<file path="config.mk">
export PLATFORM = asap7
export DESIGN_NAME = clk_switch_ctrl
export DESIGN_NICKNAME = d
export VERILOG_FILES = /design/src/rtl/clk_switch_ctrl_pkg.sv /design/src/rtl/clk_switch_ctrl_activity_mon.sv /design/src/rtl/clk_switch_ctrl.sv
export SDC_FILE = /design/constraint.sdc
export NUM_CORES = 1
export LEC_CHECK = 0
export ABC_AREA = 1
export BUFFER_PORTS_ARGS = -buffer_cell BUFx2_ASAP7_75t_R
export CORE_MARGIN = 1
export CORE_UTILIZATION = 47
export CORNER = WC
export DETAILED_ROUTE_END_ITERATION = 8
export GPL_TIMING_DRIVEN = 0
export MAX_ROUTING_LAYER = M5
export PLACE_DENSITY_LB_ADDON = 0.08
export SETUP_SLACK_MARGIN = 30.0
export SLEW_MARGIN = 25
export SYNTH_ARGS = -nofsm -noshare
export SYNTH_HDL_FRONTEND = slang
export SYNTH_SLANG_ARGS = --single-unit
</file>
<file path="constraint.sdc">
# times in ps, capacitances in fF
create_clock -name clk -period 335 [get_ports clk]
set_clock_uncertainty 20 [all_clocks]
set_input_delay 16.75 -clock clk [delete_from_list [all_inputs] [get_ports clk]]
set_output_delay 16.75 -clock clk [all_outputs]
set_load 0.5 [all_outputs]
</file>
<file path="src/rtl/clk_switch_ctrl_pkg.sv">
// Shared definitions for the clock-switch controller: FSM encodings,
// source indices and a counter-width helper.
package clk_switch_ctrl_pkg;

    typedef logic [1:0] state_t;

    localparam state_t ST_IDLE   = 2'd0;
    localparam state_t ST_CHECK  = 2'd1;
    localparam state_t ST_SWITCH = 2'd2;
    localparam state_t ST_SETTLE = 2'd3;

    localparam int SRC_CLK0 = 0;
    localparam int SRC_CLK1 = 1;

    // Counter width for a counter spanning 0..n-1; never narrower than 1 bit.
    function automatic int cnt_w(input int n);
        return (n > 1) ? $clog2(n) : 1;
    endfunction

endpackage

</file>
<file path="src/rtl/clk_switch_ctrl_activity_mon.sv">
// Activity monitor for one source: synchronize the divide-by-2 toggle,
// detect its edges and count them (saturating) over each detection window.
module clk_activity_mon #(
    parameter int MIN_EDGES = 4
) (
    input  logic clk,
    input  logic reset,
    input  logic tog,
    input  logic win_end,
    output logic alive,
    output logic alive_new
);

    localparam int CW = $clog2(MIN_EDGES + 1);

    logic          s1, s2, s3;
    logic          upd;
    logic          edg;
    logic [CW-1:0] cnt;

    assign edg       = s2 ^ s3;
    assign alive_new = (cnt >= CW'(MIN_EDGES));

    // Sync/edge pipeline, window-end delay, saturating edge count and status.
    // The count restarts in the update cycle but still keeps that cycle's edge,
    // so every window spans exactly the window-counter period.
    always_ff @(posedge clk) begin
        if (reset) begin
            s1    <= 1'b0;
            s2    <= 1'b0;
            s3    <= 1'b0;
            upd   <= 1'b0;
            cnt   <= '0;
            alive <= 1'b0;
        end else begin
            s1  <= tog;
            s2  <= s1;
            s3  <= s2;
            upd <= win_end;
            if (upd) begin
                alive <= alive_new;
                cnt   <= CW'(edg);
            end else if (edg && (cnt != CW'(MIN_EDGES))) begin
                cnt <= cnt + 1'b1;
            end
        end
    end

endmodule

</file>
<file path="src/rtl/clk_switch_ctrl.sv">
// Control side of the glitch-free clock mux: validates switch requests
// against source activity, drives sel, waits out the mux handover and
// fails over automatically when the active source dies.
module clk_switch_ctrl
    import clk_switch_ctrl_pkg::*;
#(
    parameter int DET_WIN     = 64,
    parameter int MIN_EDGES   = 4,
    parameter int SETTLE      = 16,
    parameter int FAILOVER_EN = 1
) (
    input  logic clk,
    input  logic reset,
    input  logic req_valid,
    input  logic req_sel,
    output logic req_ready,
    input  logic clk0_tog,
    input  logic clk1_tog,
    output logic sel,
    output logic busy,
    output logic done,
    output logic err,
    output logic failover,
    output logic clk0_alive,
    output logic clk1_alive
);

    localparam int WW = cnt_w(DET_WIN);
    localparam int SW = cnt_w(SETTLE);

    logic [WW-1:0] win_cnt;
    logic          win_end;
    logic          alive_upd;
    logic [1:0]    alive_new;
    state_t        state;
    logic          tgt;
    logic [SW-1:0] settle_cnt;
    logic          fo_cond;
    logic          req_fire;

    assign win_end   = (win_cnt == WW'(DET_WIN - 1));
    assign fo_cond   = (FAILOVER_EN != 0) && (state == ST_IDLE) && alive_upd &&
                       !alive_new[sel] && alive_new[~sel];
    assign req_ready = (state == ST_IDLE) && !fo_cond && !reset;
    assign req_fire  = req_valid && req_ready;
    assign busy      = (state != ST_IDLE);

    clk_activity_mon #(.MIN_EDGES(MIN_EDGES)) u_mon0 (
        .clk       (clk),
        .reset     (reset),
        .tog       (clk0_tog),
        .win_end   (win_end),
        .alive     (clk0_alive),
        .alive_new (alive_new[SRC_CLK0])
    );

    clk_activity_mon #(.MIN_EDGES(MIN_EDGES)) u_mon1 (
        .clk       (clk),
        .reset     (reset),
        .tog       (clk1_tog),
        .win_end   (win_end),
        .alive     (clk1_alive),
        .alive_new (alive_new[SRC_CLK1])
    );

    // Shared detection window; alive_upd marks the cycle the monitors reload.
    always_ff @(posedge clk) begin
        if (reset) begin
            win_cnt   <= '0;
            alive_upd <= 1'b0;
        end else begin
            win_cnt   <= win_end ? '0 : win_cnt + 1'b1;
            alive_upd <= win_end;
        end
    end

    // Switch FSM; done/err/failover are single-cycle pulses from this block.
    always_ff @(posedge clk) begin
        if (reset) begin
            state      <= ST_IDLE;
            sel        <= 1'b0;
            tgt        <= 1'b0;
            settle_cnt <= '0;
            done       <= 1'b0;
            err        <= 1'b0;
            failover   <= 1'b0;
        end else begin
            done     <= 1'b0;
            err      <= 1'b0;
            failover <= 1'b0;
            case (state)
                ST_IDLE: begin
                    // Failover has priority; req_ready is already low then.
                    if (fo_cond) begin
                        tgt      <= ~sel;
                        failover <= 1'b1;
                        state    <= ST_SWITCH;
                    end else if (req_fire) begin
                        if (req_sel == sel) begin
                            done <= 1'b1;
                        end else begin
                            tgt   <= req_sel;
                            state <= ST_CHECK;
                        end
                    end
                end
                ST_CHECK: begin
                    // Decide only on a full window that finished after the request.
                    if (alive_upd) begin
                        if (alive_new[tgt]) begin
                            state <= ST_SWITCH;
                        end else begin
                            err   <= 1'b1;
                            state <= ST_IDLE;
                        end
                    end
                end
                ST_SWITCH: begin
                    sel        <= tgt;
                    settle_cnt <= SW'(SETTLE - 1);
                    state      <= ST_SETTLE;
                end
                default: begin
                    if (settle_cnt == '0) begin
                        done  <= 1'b1;
                        state <= ST_IDLE;
                    end else begin
                        settle_cnt <= settle_cnt - 1'b1;
                    end
                end
            endcase
        end
    end

endmodule
</file>
Word level (Yosys, flattened, before mapping)

Index checks and enable logic that the tools add are counted.

Add/subtract/negate cells: 4
$lt $le $gt $ge: 5
Eq/ne operators: 11
Mux-type cells: 29
Bitwise operators: 7
Reduce and logical (&&, ||, !) cells: 27

Operator list:

| operator            | count |
|---|---|
| $mux 1              | 19 |
| $mux 2              | 6 |
| $ne 3x3->1 const B  | 4 |
| $reduce_or 2->1     | 5 |
| $logic_and 1x1->1   | 8 |
| $pmux 4 s2          | 1 |
| $reduce_bool 2->1   | 4 |
| $add 3x1->3 const B | 2 |
| $add 6x1->6 const B | 1 |
| $eq 6x6->1 const B  | 1 |
| $ge 3x3->1 const B  | 2 |
| $lt 1x2->1 const B  | 3 |
| $pmux 2 s3          | 1 |
| $not 1->1           | 5 |
| $logic_not 4->1     | 1 |
| $mux 4              | 1 |
| $ne 2x1->1 const B  | 2 |
| $reduce_and 4->1    | 1 |
| $reduce_bool 4->1   | 1 |
| $sub 4x1->4 const B | 1 |
| $logic_not 1->1     | 3 |
| $reduce_and 3->1    | 1 |
| $reduce_or 3->1     | 1 |
| $eq 2x1->1 const B  | 1 |
| 7 further kinds     | 8 |

Bits in registers: 32
Output and inout bits: 8
Word-level logic and storage cells: 104

Longest topological paths before layout

Gate-level depths: netlist of the first run.

Word-level depth: 13
Gate-level depth with buffers: 8

Modules after synthesis

From an unflattened synthesis of the first run, not the netlist that was laid out.

Cell total of the unflattened synthesis: 196
Area, all modules: 24.407 µm²

By module, submodules not included:

| module           | instances | cells each | area an instance (µm²) |
|---|---|---|---|
| clk_switch_ctrl  | 1         | 120        | 14.259 |
| clk_activity_mon | 2         | 38         | 5.074 |

Worst setup path before layout of the first run

Ideal clock, no wire load.

Kind: flip-flop to flip-flop
Start point: reg u_mon1.cnt[2]
End point: reg state[1]
Setup time: 29.9 ps
Arrival time: 315.1 ps
Slack: -30.0 ps
Stages on the path, launching flop included: 8
Buffers on the path: 0
Clock period less this slack: 365.0 ps
Path through: DFFHQNx1 INVx1 NOR3x1 OAI21x1 NAND3x1 OAI21x1 NAND2x1 AOI21x1

Cells in the longest elaborated chain, start to end: 12
Elaborated cells on any way between the ends: 21
Those cells by class: order compare (1); eq/ne (2); mux (10); reduce/logical (8)

RTL lines:

| element                                   | RTL line                           | RTL |
|---|---|---|
| from (decl)                               | clk_switch_ctrl_activity_mon.sv:19 | `logic [CW-1:0] cnt;` |
| from (signal assigned)                    | clk_switch_ctrl_activity_mon.sv:42 | `cnt <= CW'(edg);` |
| from (signal assigned)                    | clk_switch_ctrl_activity_mon.sv:44 | `cnt <= cnt + 1'b1;` |
| $ge 3x3->1 *                              | clk_switch_ctrl_activity_mon.sv:22 | `assign alive_new = (cnt >= CW'(MIN_EDGES));` |
| $mux 1 (not written as such) (2 in a row) | clk_switch_ctrl.sv:43              | `!alive_new[sel] && alive_new[~sel];` |
| $logic_not 1->1                           | clk_switch_ctrl.sv:43              |  |
| $logic_and 1x1->1                         | clk_switch_ctrl.sv:42              | `assign fo_cond = (FAILOVER_EN != 0) && (state == ST_IDLE) && alive_upd &&` |
| $logic_and 1x1->1                         | clk_switch_ctrl.sv:43              |  |
| $logic_not 1->1                           | clk_switch_ctrl.sv:44              | `assign req_ready = (state == ST_IDLE) && !fo_cond && !reset;` |
| $logic_and 1x1->1 (2 in a row)            | clk_switch_ctrl.sv:44              |  |
| $logic_and 1x1->1                         | clk_switch_ctrl.sv:45              | `assign req_fire = req_valid && req_ready;` |
| $ne 3x3->1 (no source line)               | n/a                                |  |
| $reduce_and 4->1 (no source line)         | n/a                                |  |
| to (signal assigned)                      | clk_switch_ctrl.sv:80              | `state <= ST_IDLE;` |
| to (signal assigned)                      | clk_switch_ctrl.sv:97              | `state <= ST_SWITCH;` |
| to (signal assigned)                      | clk_switch_ctrl.sv:103             | `state <= ST_CHECK;` |
| to (decl)                                 | clk_switch_ctrl.sv:35              | `state_t state;` |

Every way passes the cells marked *; elsewhere a longest branch is shown, timed or not. The select of a mux whose other input is x is not followed.
A chain may end at the register's enable or synchronous reset.

Worst setup path in the final report of the first run

Start point: reg u_mon0.cnt[2]
End point: reg tgt

Cells in the longest elaborated chain, start to end: 12
Elaborated cells on any way between the ends: 16
Those cells by class: order compare (1); eq/ne (1); mux (5); reduce/logical (9)

RTL lines:

| element                                   | RTL line                           | RTL |
|---|---|---|
| from (decl)                               | clk_switch_ctrl_activity_mon.sv:19 |  |
| from (signal assigned)                    | clk_switch_ctrl_activity_mon.sv:42 |  |
| from (signal assigned)                    | clk_switch_ctrl_activity_mon.sv:44 |  |
| $ge 3x3->1 *                              | clk_switch_ctrl_activity_mon.sv:22 |  |
| $mux 1 (not written as such) (2 in a row) | clk_switch_ctrl.sv:43              |  |
| $logic_not 1->1                           | clk_switch_ctrl.sv:43              |  |
| $logic_and 1x1->1                         | clk_switch_ctrl.sv:42              |  |
| $logic_and 1x1->1 *                       | clk_switch_ctrl.sv:43              |  |
| $logic_not 1->1                           | clk_switch_ctrl.sv:44              |  |
| $logic_and 1x1->1 (2 in a row)            | clk_switch_ctrl.sv:44              |  |
| $logic_and 1x1->1                         | clk_switch_ctrl.sv:45              |  |
| $reduce_bool 2->1 (no source line)        | n/a                                |  |
| $reduce_and 3->1 (no source line)         | n/a                                |  |
| to (signal assigned)                      | clk_switch_ctrl.sv:95              | `tgt <= ~sel;` |
| to (signal assigned)                      | clk_switch_ctrl.sv:102             | `tgt <= req_sel;` |
| to (decl)                                 | clk_switch_ctrl.sv:36              | `logic tgt;` |

Marks and branches as above.

==> flow_metrics.env, run 1 <==
export IMPL_clk_latency_ps=76
export IMPL_worst_setup_path_start_kind="flop"
export IMPL_worst_slack_ps=-35.5
export IMPL_p_leak_uw=0.469
export IMPL_area_growth_pct=41.7
export IMPL_cts_tree="built"
export IMPL_root_buffer="BUFx2"
export IMPL_hold_ws_ps=5.68
export IMPL_pre_cts_ws_ps=-45.5
export IMPL_tightest_slew_ps=103
export IMPL_hp_class="primary input to flop"
export IMPL_gp_congestion=0.506
export IMPL_r2r_slack_ps=-36
export IMPL_crit_path_max_fanout=4
export IMPL_grt_max_degree=11
export IMPL_drive_above_1_share_pct=50.2
export IMPL_post_synth_top_count_cell="DFFHQNx1"
export IMPL_synth_top_area_share_pct=42.2
export IMPL_first_global_vias=1567
export IMPL_cts_num_sinks=32
export IMPL_tns_ps=-163
export IMPL_use_m4_pct=2.70
export IMPL_core_um2=45.9
export IMPL_wirelength_um=400
export IMPL_end_kind="flop"
export IMPL_violations="negative setup slack"
export IMPL_min_period_ps=371
export IMPL_antenna_cells=0
export IMPL_power_per_cell_area_mw_per_mm2=6090
export IMPL_min_period_over_period_pct=111
export IMPL_grt_pass1_wl_um=652
export IMPL_pwr_share_comb_pct=11.6
export IMPL_cts_buffers=5
export IMPL_clkPwrFrac_pct=39.3
export IMPL_final_cells=303
export IMPL_netlist_top_cells_count="32 x DFFHQNx1, 27 x INVx1, 20 x NOR2x1, 15 x AND3x1, 12 x NAND2x1"
export IMPL_hold_start="req_sel"
export IMPL_io_pins=14
export IMPL_via_per_inst=5.48
export IMPL_power_switching_uw=42.3
export IMPL_synth_async_reset_ratio_pct=0
export IMPL_synth_seq_area_share_pct=42.2
export IMPL_synthTopCellsByArea="DFFHQNx1 42%, NOR2x1 7.9%, AND3x1 5.9%, INVx1 5.3%, NAND2x1 4.7%"
export IMPL_row_count=25
export IMPL_dp_hpwl_um=254
export IMPL_setup_viol=7
export IMPL_criticalPathCategory="flop to flop"
export IMPL_drv_slew=0
export IMPL_required_ps=369
export IMPL_synthFlopType="DFFHQNx1"
export IMPL_drc=0
export IMPL_grt_util_m3_pct=14.1
export IMPL_grt_use_total_pct=8.57
export IMPL_finalNetCount=259
export IMPL_synth_cell_types=24
export IMPL_r2r_end="tgt"
export IMPL_finalPower_uw=191
export IMPL_dieHeight_um=8.86
export IMPL_status="finished with violations"
export IMPL_yosys_warnings=1
export IMPL_m2_usage_pct=13.0
export IMPL_synth_seq_cells=32
export IMPL_maxSlewHeadroom_pct=67.8
export IMPL_r2r_start="u_mon0.cnt[2]"
export IMPL_synth_largest_area_cell="DFFHQNx1"
export IMPL_whs_path_depth=5
export IMPL_max_cap_violations=0
export IMPL_firstDrtPassIters=4
export IMPL_r2r_cells=7
export IMPL_wl_per_cell_um=1.32
export IMPL_synthCells=175
export IMPL_grt_ovfl_total=0
export IMPL_htreeDepth=2
export IMPL_avgSynthCellArea_um2=0.126
export IMPL_whs_endpoint="tgt"
export IMPL_maxClockFrequency_mhz=2700
export IMPL_via_count=1661
export IMPL_placedCellCount=238
export IMPL_hold_violations=0
export IMPL_intPower_uw=148
export IMPL_clockBufferDepth=2
export IMPL_dieArea_um2=78.5
export IMPL_rsz0062_at_grt="true"
export IMPL_portBuffers=13
export IMPL_die_w_um=8.86
export IMPL_syn_area_um2=22.1
export IMPL_start_util_pct=48.2
export IMPL_critPathArrivalTime_ps=404
export IMPL_sequentialPowerShare_pct=49.1
export IMPL_busiest_layer="M3"
export IMPL_drt_iter0_drc=12
export IMPL_ir_worst_vdd_v=0.00226
export IMPL_crit_start="u_mon0.cnt[2]"
export IMPL_clkTransAtPathRegs_ps=50
export IMPL_syn_num_nets=181
export IMPL_swShare_pct=22.1
export IMPL_fillers=231
export IMPL_ant_nets=0
[area by class of cell]
type,count,area [um2],area share [%]
multi-input cells,110,11.9,37.8
flip-flops and latches,32,9.33,29.8
repair buffers,71,5.86,18.7
inverters,29,1.52,4.83
well taps,50,1.46,4.65
clock buffers,7,1.01,3.21
plain buffers,4,0.321,1.02
[cell families after synthesis]
kind of cell              synth area share [%]
xor gates and xnor gates                  2.17
DFF                                       42.2
AOI/OAI and AO/OA                         18.8
and+or+nand+nor                           29.6
buffers and inverters                     7.18
[state kept, by name, summed over array words and instances (netlist names), 2 cells and up]
register / count
state: 2
win_cnt: 6
u_mon1.cnt: 3
u_mon0.cnt: 3
settle_cnt: 4
[worst max path at each step]
stage	to	slack, ps	depth (start not counted)
3_3_place_gp	state[1]	-42	7
2_1_floorplan	tgt	-24	7
4_1_cts	req_ready	-35	5
6_report	tgt	-36	7
5_1_grt	tgt	-54	7
3_5_place_dp	tgt	-45	7
[worst max-delay path, stage by stage, from the launching register on]
cell,delay (ps)
DFFHQNx1,103
BUFx3,42
NOR3x1,27
INVx1,21
AOI21x1,40
AO31x2,55
OAI21x1,22
NOR2x2,17
[layout by cell type, fill, tap and decap left out]
| master | Yosys | layout |
|---|---|---|
| NAND2x2 | 1 | 4 |
| NAND3x2 | 0 | 1 |
| AOI22x1 | 1 | 1 |
| XOR2x2 | 2 | 2 |
| AO21x1 | 11 | 11 |
| NOR2x2 | 2 | 5 |
| BUFx3 | 0 | 19 |
| AND2x4 | 1 | 2 |
| OAI21x1 | 7 | 7 |
| NOR2x1 | 20 | 17 |
| BUFx24 | 0 | 1 |
| AND3x1 | 15 | 14 |
| INVx1 | 27 | 18 |
| INVx2 | 2 | 8 |
| AND2x2 | 8 | 7 |
| OR3x1 | 6 | 6 |
| BUFx6f | 0 | 6 |
| OA211x2 | 2 | 2 |
| NOR3x1 | 2 | 2 |
| AO31x2 | 1 | 1 |
| BUFx2 | 4 | 55 |
| DFFHQNx1 | 32 | 32 |
| AND3x4 | 0 | 1 |
| XNOR2x2 | 1 | 1 |
| BUFx10 | 0 | 1 |
| NAND3x1 | 2 | 1 |
| AO22x1 | 2 | 2 |
| AOI21x1 | 6 | 6 |
| OA21x2 | 8 | 8 |
| NAND2x1 | 12 | 9 |
| INVx4 | 0 | 3 |
[power by group through the flow]
stage / clock network [uW] / registers [uW] / logic (uW)
4_1_cts: 76.4 / 93.8 / 19.9
6_report: 75.0 / 93.7 / 22.2
3_5_place_dp: 0 / 97.9 / 15.8
5_1_grt: 79.2 / 93.9 / 23.2
3_3_place_gp: 0 / 97.8 / 15.5
2_1_floorplan: 0 / 97.6 / 13.0
[metrics by stage]
| step | util, % | area, um2 |
|---|---|---|
| after CTS | 63.7 | 29.2 |
| final | 68.3 | 31.4 |
| after global routing | 68.3 | 31.4 |
| after floorplan | - | 22.2 |
| after global placement | 53.7 | 24.6 |
| after detailed placement | 53.7 | 24.6 |
[metal layers]
metal	wire, um	part of all wire [%]
M2	148	37
M3	216	54
M4	25	6.3
M5	10	2.5
M6	0	0
M7	0	0
[repair_timing]
action	in CTS	in global routing
hold buffers	10	0
setup buffers	32	16
cloned	0	0
pin swaps	15	18
endpoints found under the setup margin	25	22
resized for setup	19	28
endpoints found under the hold margin	19	0
Power figures use the tool's default switching activity.
==> inputs of run 2 (changes only) <==
CTS_BUF_LIST = BUFx2_ASAP7_75t_R BUFx4_ASAP7_75t_R BUFx8_ASAP7_75t_R   (was not set)
SETUP_SLACK_MARGIN = not set   (was 30.0)
==> flow_metrics.env, run 2 (synthesized netlist as in run 1, its figures left out) <==
export IMPL_gp_congestion=0.525
export IMPL_area_growth_pct=31.6
export IMPL_r2r_start="state[0]"
export IMPL_swShare_pct=24.2
export IMPL_power_per_cell_area_mw_per_mm2=5900
export IMPL_violations="negative setup slack"
export IMPL_p_leak_uw=0.404
export IMPL_required_ps=298
export IMPL_grt_ovfl_total=0
export IMPL_htreeDepth=2
export IMPL_dieArea_um2=78.5
export IMPL_setup_viol=5
export IMPL_r2r_end="state[0]"
export IMPL_worst_setup_path_start_kind="flop"
export IMPL_min_period_ps=364
export IMPL_wirelength_um=373
export IMPL_clockBufferDepth=2
export IMPL_design_area_um2=29.1
export IMPL_status="finished with violations"
export IMPL_endpoint="req_ready"
export IMPL_crit_path_max_fanout=4
export IMPL_drive_above_1_share_pct=44.4
export IMPL_wl_per_cell_um=1.29
export IMPL_cts_tree="built"
export IMPL_pwr_share_comb_pct=11.1
export IMPL_rsz0062_at_grt="true"
export IMPL_pre_cts_ws_ps=-43.3
export IMPL_clkTransAtPathRegs_ps=50
export IMPL_portBuffers=13
export IMPL_via_per_inst=5.54
export IMPL_grt_pass1_wl_um=635
export IMPL_reg_largest_list="win_cnt: 6 flops, settle_cnt: 4 flops"
export IMPL_clk_latency_ps=76
export IMPL_row_count=25
export IMPL_die_w_um=8.86
export IMPL_fillers=255
export IMPL_dp_hpwl_um=258
export IMPL_largest_register_ffs=6
export IMPL_dieHeight_um=8.86
export IMPL_maxSlewHeadroom_pct=70.8
export IMPL_tightest_slew_ps=93.5
export IMPL_hold_ws_ps=8.14
export IMPL_crit_start="state[0]"
export IMPL_regMostFlops="win_cnt"
export IMPL_core_um2=45.9
export IMPL_end_kind="primary output"
export IMPL_criticalPathCategory="flop to primary output"
export IMPL_r2r_cells=9
export IMPL_root_buffer="BUFx2"
export IMPL_hold_violations=0
export IMPL_seq_area_um2=9.33
export IMPL_final_cells=289
export IMPL_ant_nets=0
export IMPL_r2r_slack_ps=-28
export IMPL_placedCellCount=238
export IMPL_maxClockFrequency_mhz=2750
export IMPL_drc=0
export IMPL_critPathArrivalTime_ps=327
export IMPL_min_period_over_period_pct=109
export IMPL_hp_class="primary input to flop"
export IMPL_drv_slew=0
export IMPL_ir_worst_vdd_v=0.00171
export IMPL_antenna_cells=0
export IMPL_worst_slack_ps=-29.1
export IMPL_max_cap_violations=0
export IMPL_sequentialPowerShare_pct=54.7
export IMPL_cts_buffers=5
export IMPL_first_global_vias=1580
export IMPL_grt_use_total_pct=8.33
export IMPL_clkPwrFrac_pct=34.3
export IMPL_final_common_cell="BUFx2"
export IMPL_io_pins=14
export IMPL_grt_max_degree=11
export IMPL_finalNetCount=244
export IMPL_dpl_instance_area_um2=24.6
export IMPL_mostFrequentLayoutCells="52 x BUFx2, 32 x DFFHQNx1, 21 x INVx1"
export IMPL_via_count=1602
export IMPL_cts_num_sinks=32
export IMPL_firstDrtPassIters=2
export IMPL_multi_input_area_um2=11.5
export IMPL_intPower_uw=130
export IMPL_start_util_pct=48.2
export IMPL_finalPower_uw=172
export IMPL_drt_iter0_drc=12
export IMPL_power_switching_uw=41.6
## run 2: changes by cell type in the layout (fill, tap and decap cells not counted), moves of 2 or more
cell / delta
NAND2x2: -2
INVx1: +3
BUFx3: -7
BUFx6f: -5
BUFx2: -3
INVx4: -2
NAND2x1: +2
BUFx8: +2
## run 2: cell type report
cell class | count | share of cell area (%)
Multi-Input combinational cell | 110 | 39.5
Sequential cell | 32 | 32.0
Timing Repair Buffer | 56 | 14.9
Tap cell | 50 | 5.01
Inverter | 29 | 4.86
Clock buffer | 7 | 2.45
Buffer | 4 | 1.00
Clock inverter | 1 | 0.250
## run 2: what timing repair did
action | CTS | global route
pin swaps | 6 | 4
endpoints found under the setup margin | 10 | 11
gates cloned | 0 | 0
setup buffers | 25 | 6
resized for setup | 10 | 5
hold buffers | 10 | 2
endpoints found under the hold margin | 19 | 2
## run 2: metrics by stage
step,setup TNS [ps],utilization (%)
final,-119,63.4
after global routing,-206,63.4
after CTS,-115,61.6
after detailed placement,-214,53.6
after global placement,-204,53.6
after floorplan,-74.2,-
## run 2: worst max-delay path: stages (launching register included)
cell and delay [ps]:
DFFHQNx1 106, NAND2x2 39, NOR2x1 39, AND2x2 41, BUFx3 25
## run 2: routing by layer
layer / track usage, % / up-vias / wire length [um]
M1: - / 686 / -
M2: 13.2 / 851 / 149
M3: 13.5 / 52 / 195
M4: 1.96 / 13 / 18
M5: 2.33 / 0 / 9
M6: - / 0 / 0
M7: - / - / 0
## run 2: worst min-delay path by stage
stage,startpoint,to,slack (ps),cells after the start
3_3_place_gp,clk1_tog,u_mon1.s1,34,2
4_1_cts,reset,failover,0.6,4
5_1_grt,req_valid,tgt,4,5
2_1_floorplan,clk0_tog,u_mon0.s1,8,1
6_report,req_valid,tgt,8,5
3_5_place_dp,clk1_tog,u_mon1.s1,34,2
## run 2: power groups by stage
stage / Clock [uW] / Sequential (uW) / Combinational [uW]
after floorplan: 0 / 97.6 / 13.0
after global placement: 0 / 97.8 / 15.5
after detailed placement: 0 / 97.9 / 15.7
after CTS: 59.5 / 93.9 / 18.4
after global routing: 62.2 / 94.0 / 19.9
final: 58.8 / 93.8 / 19.0
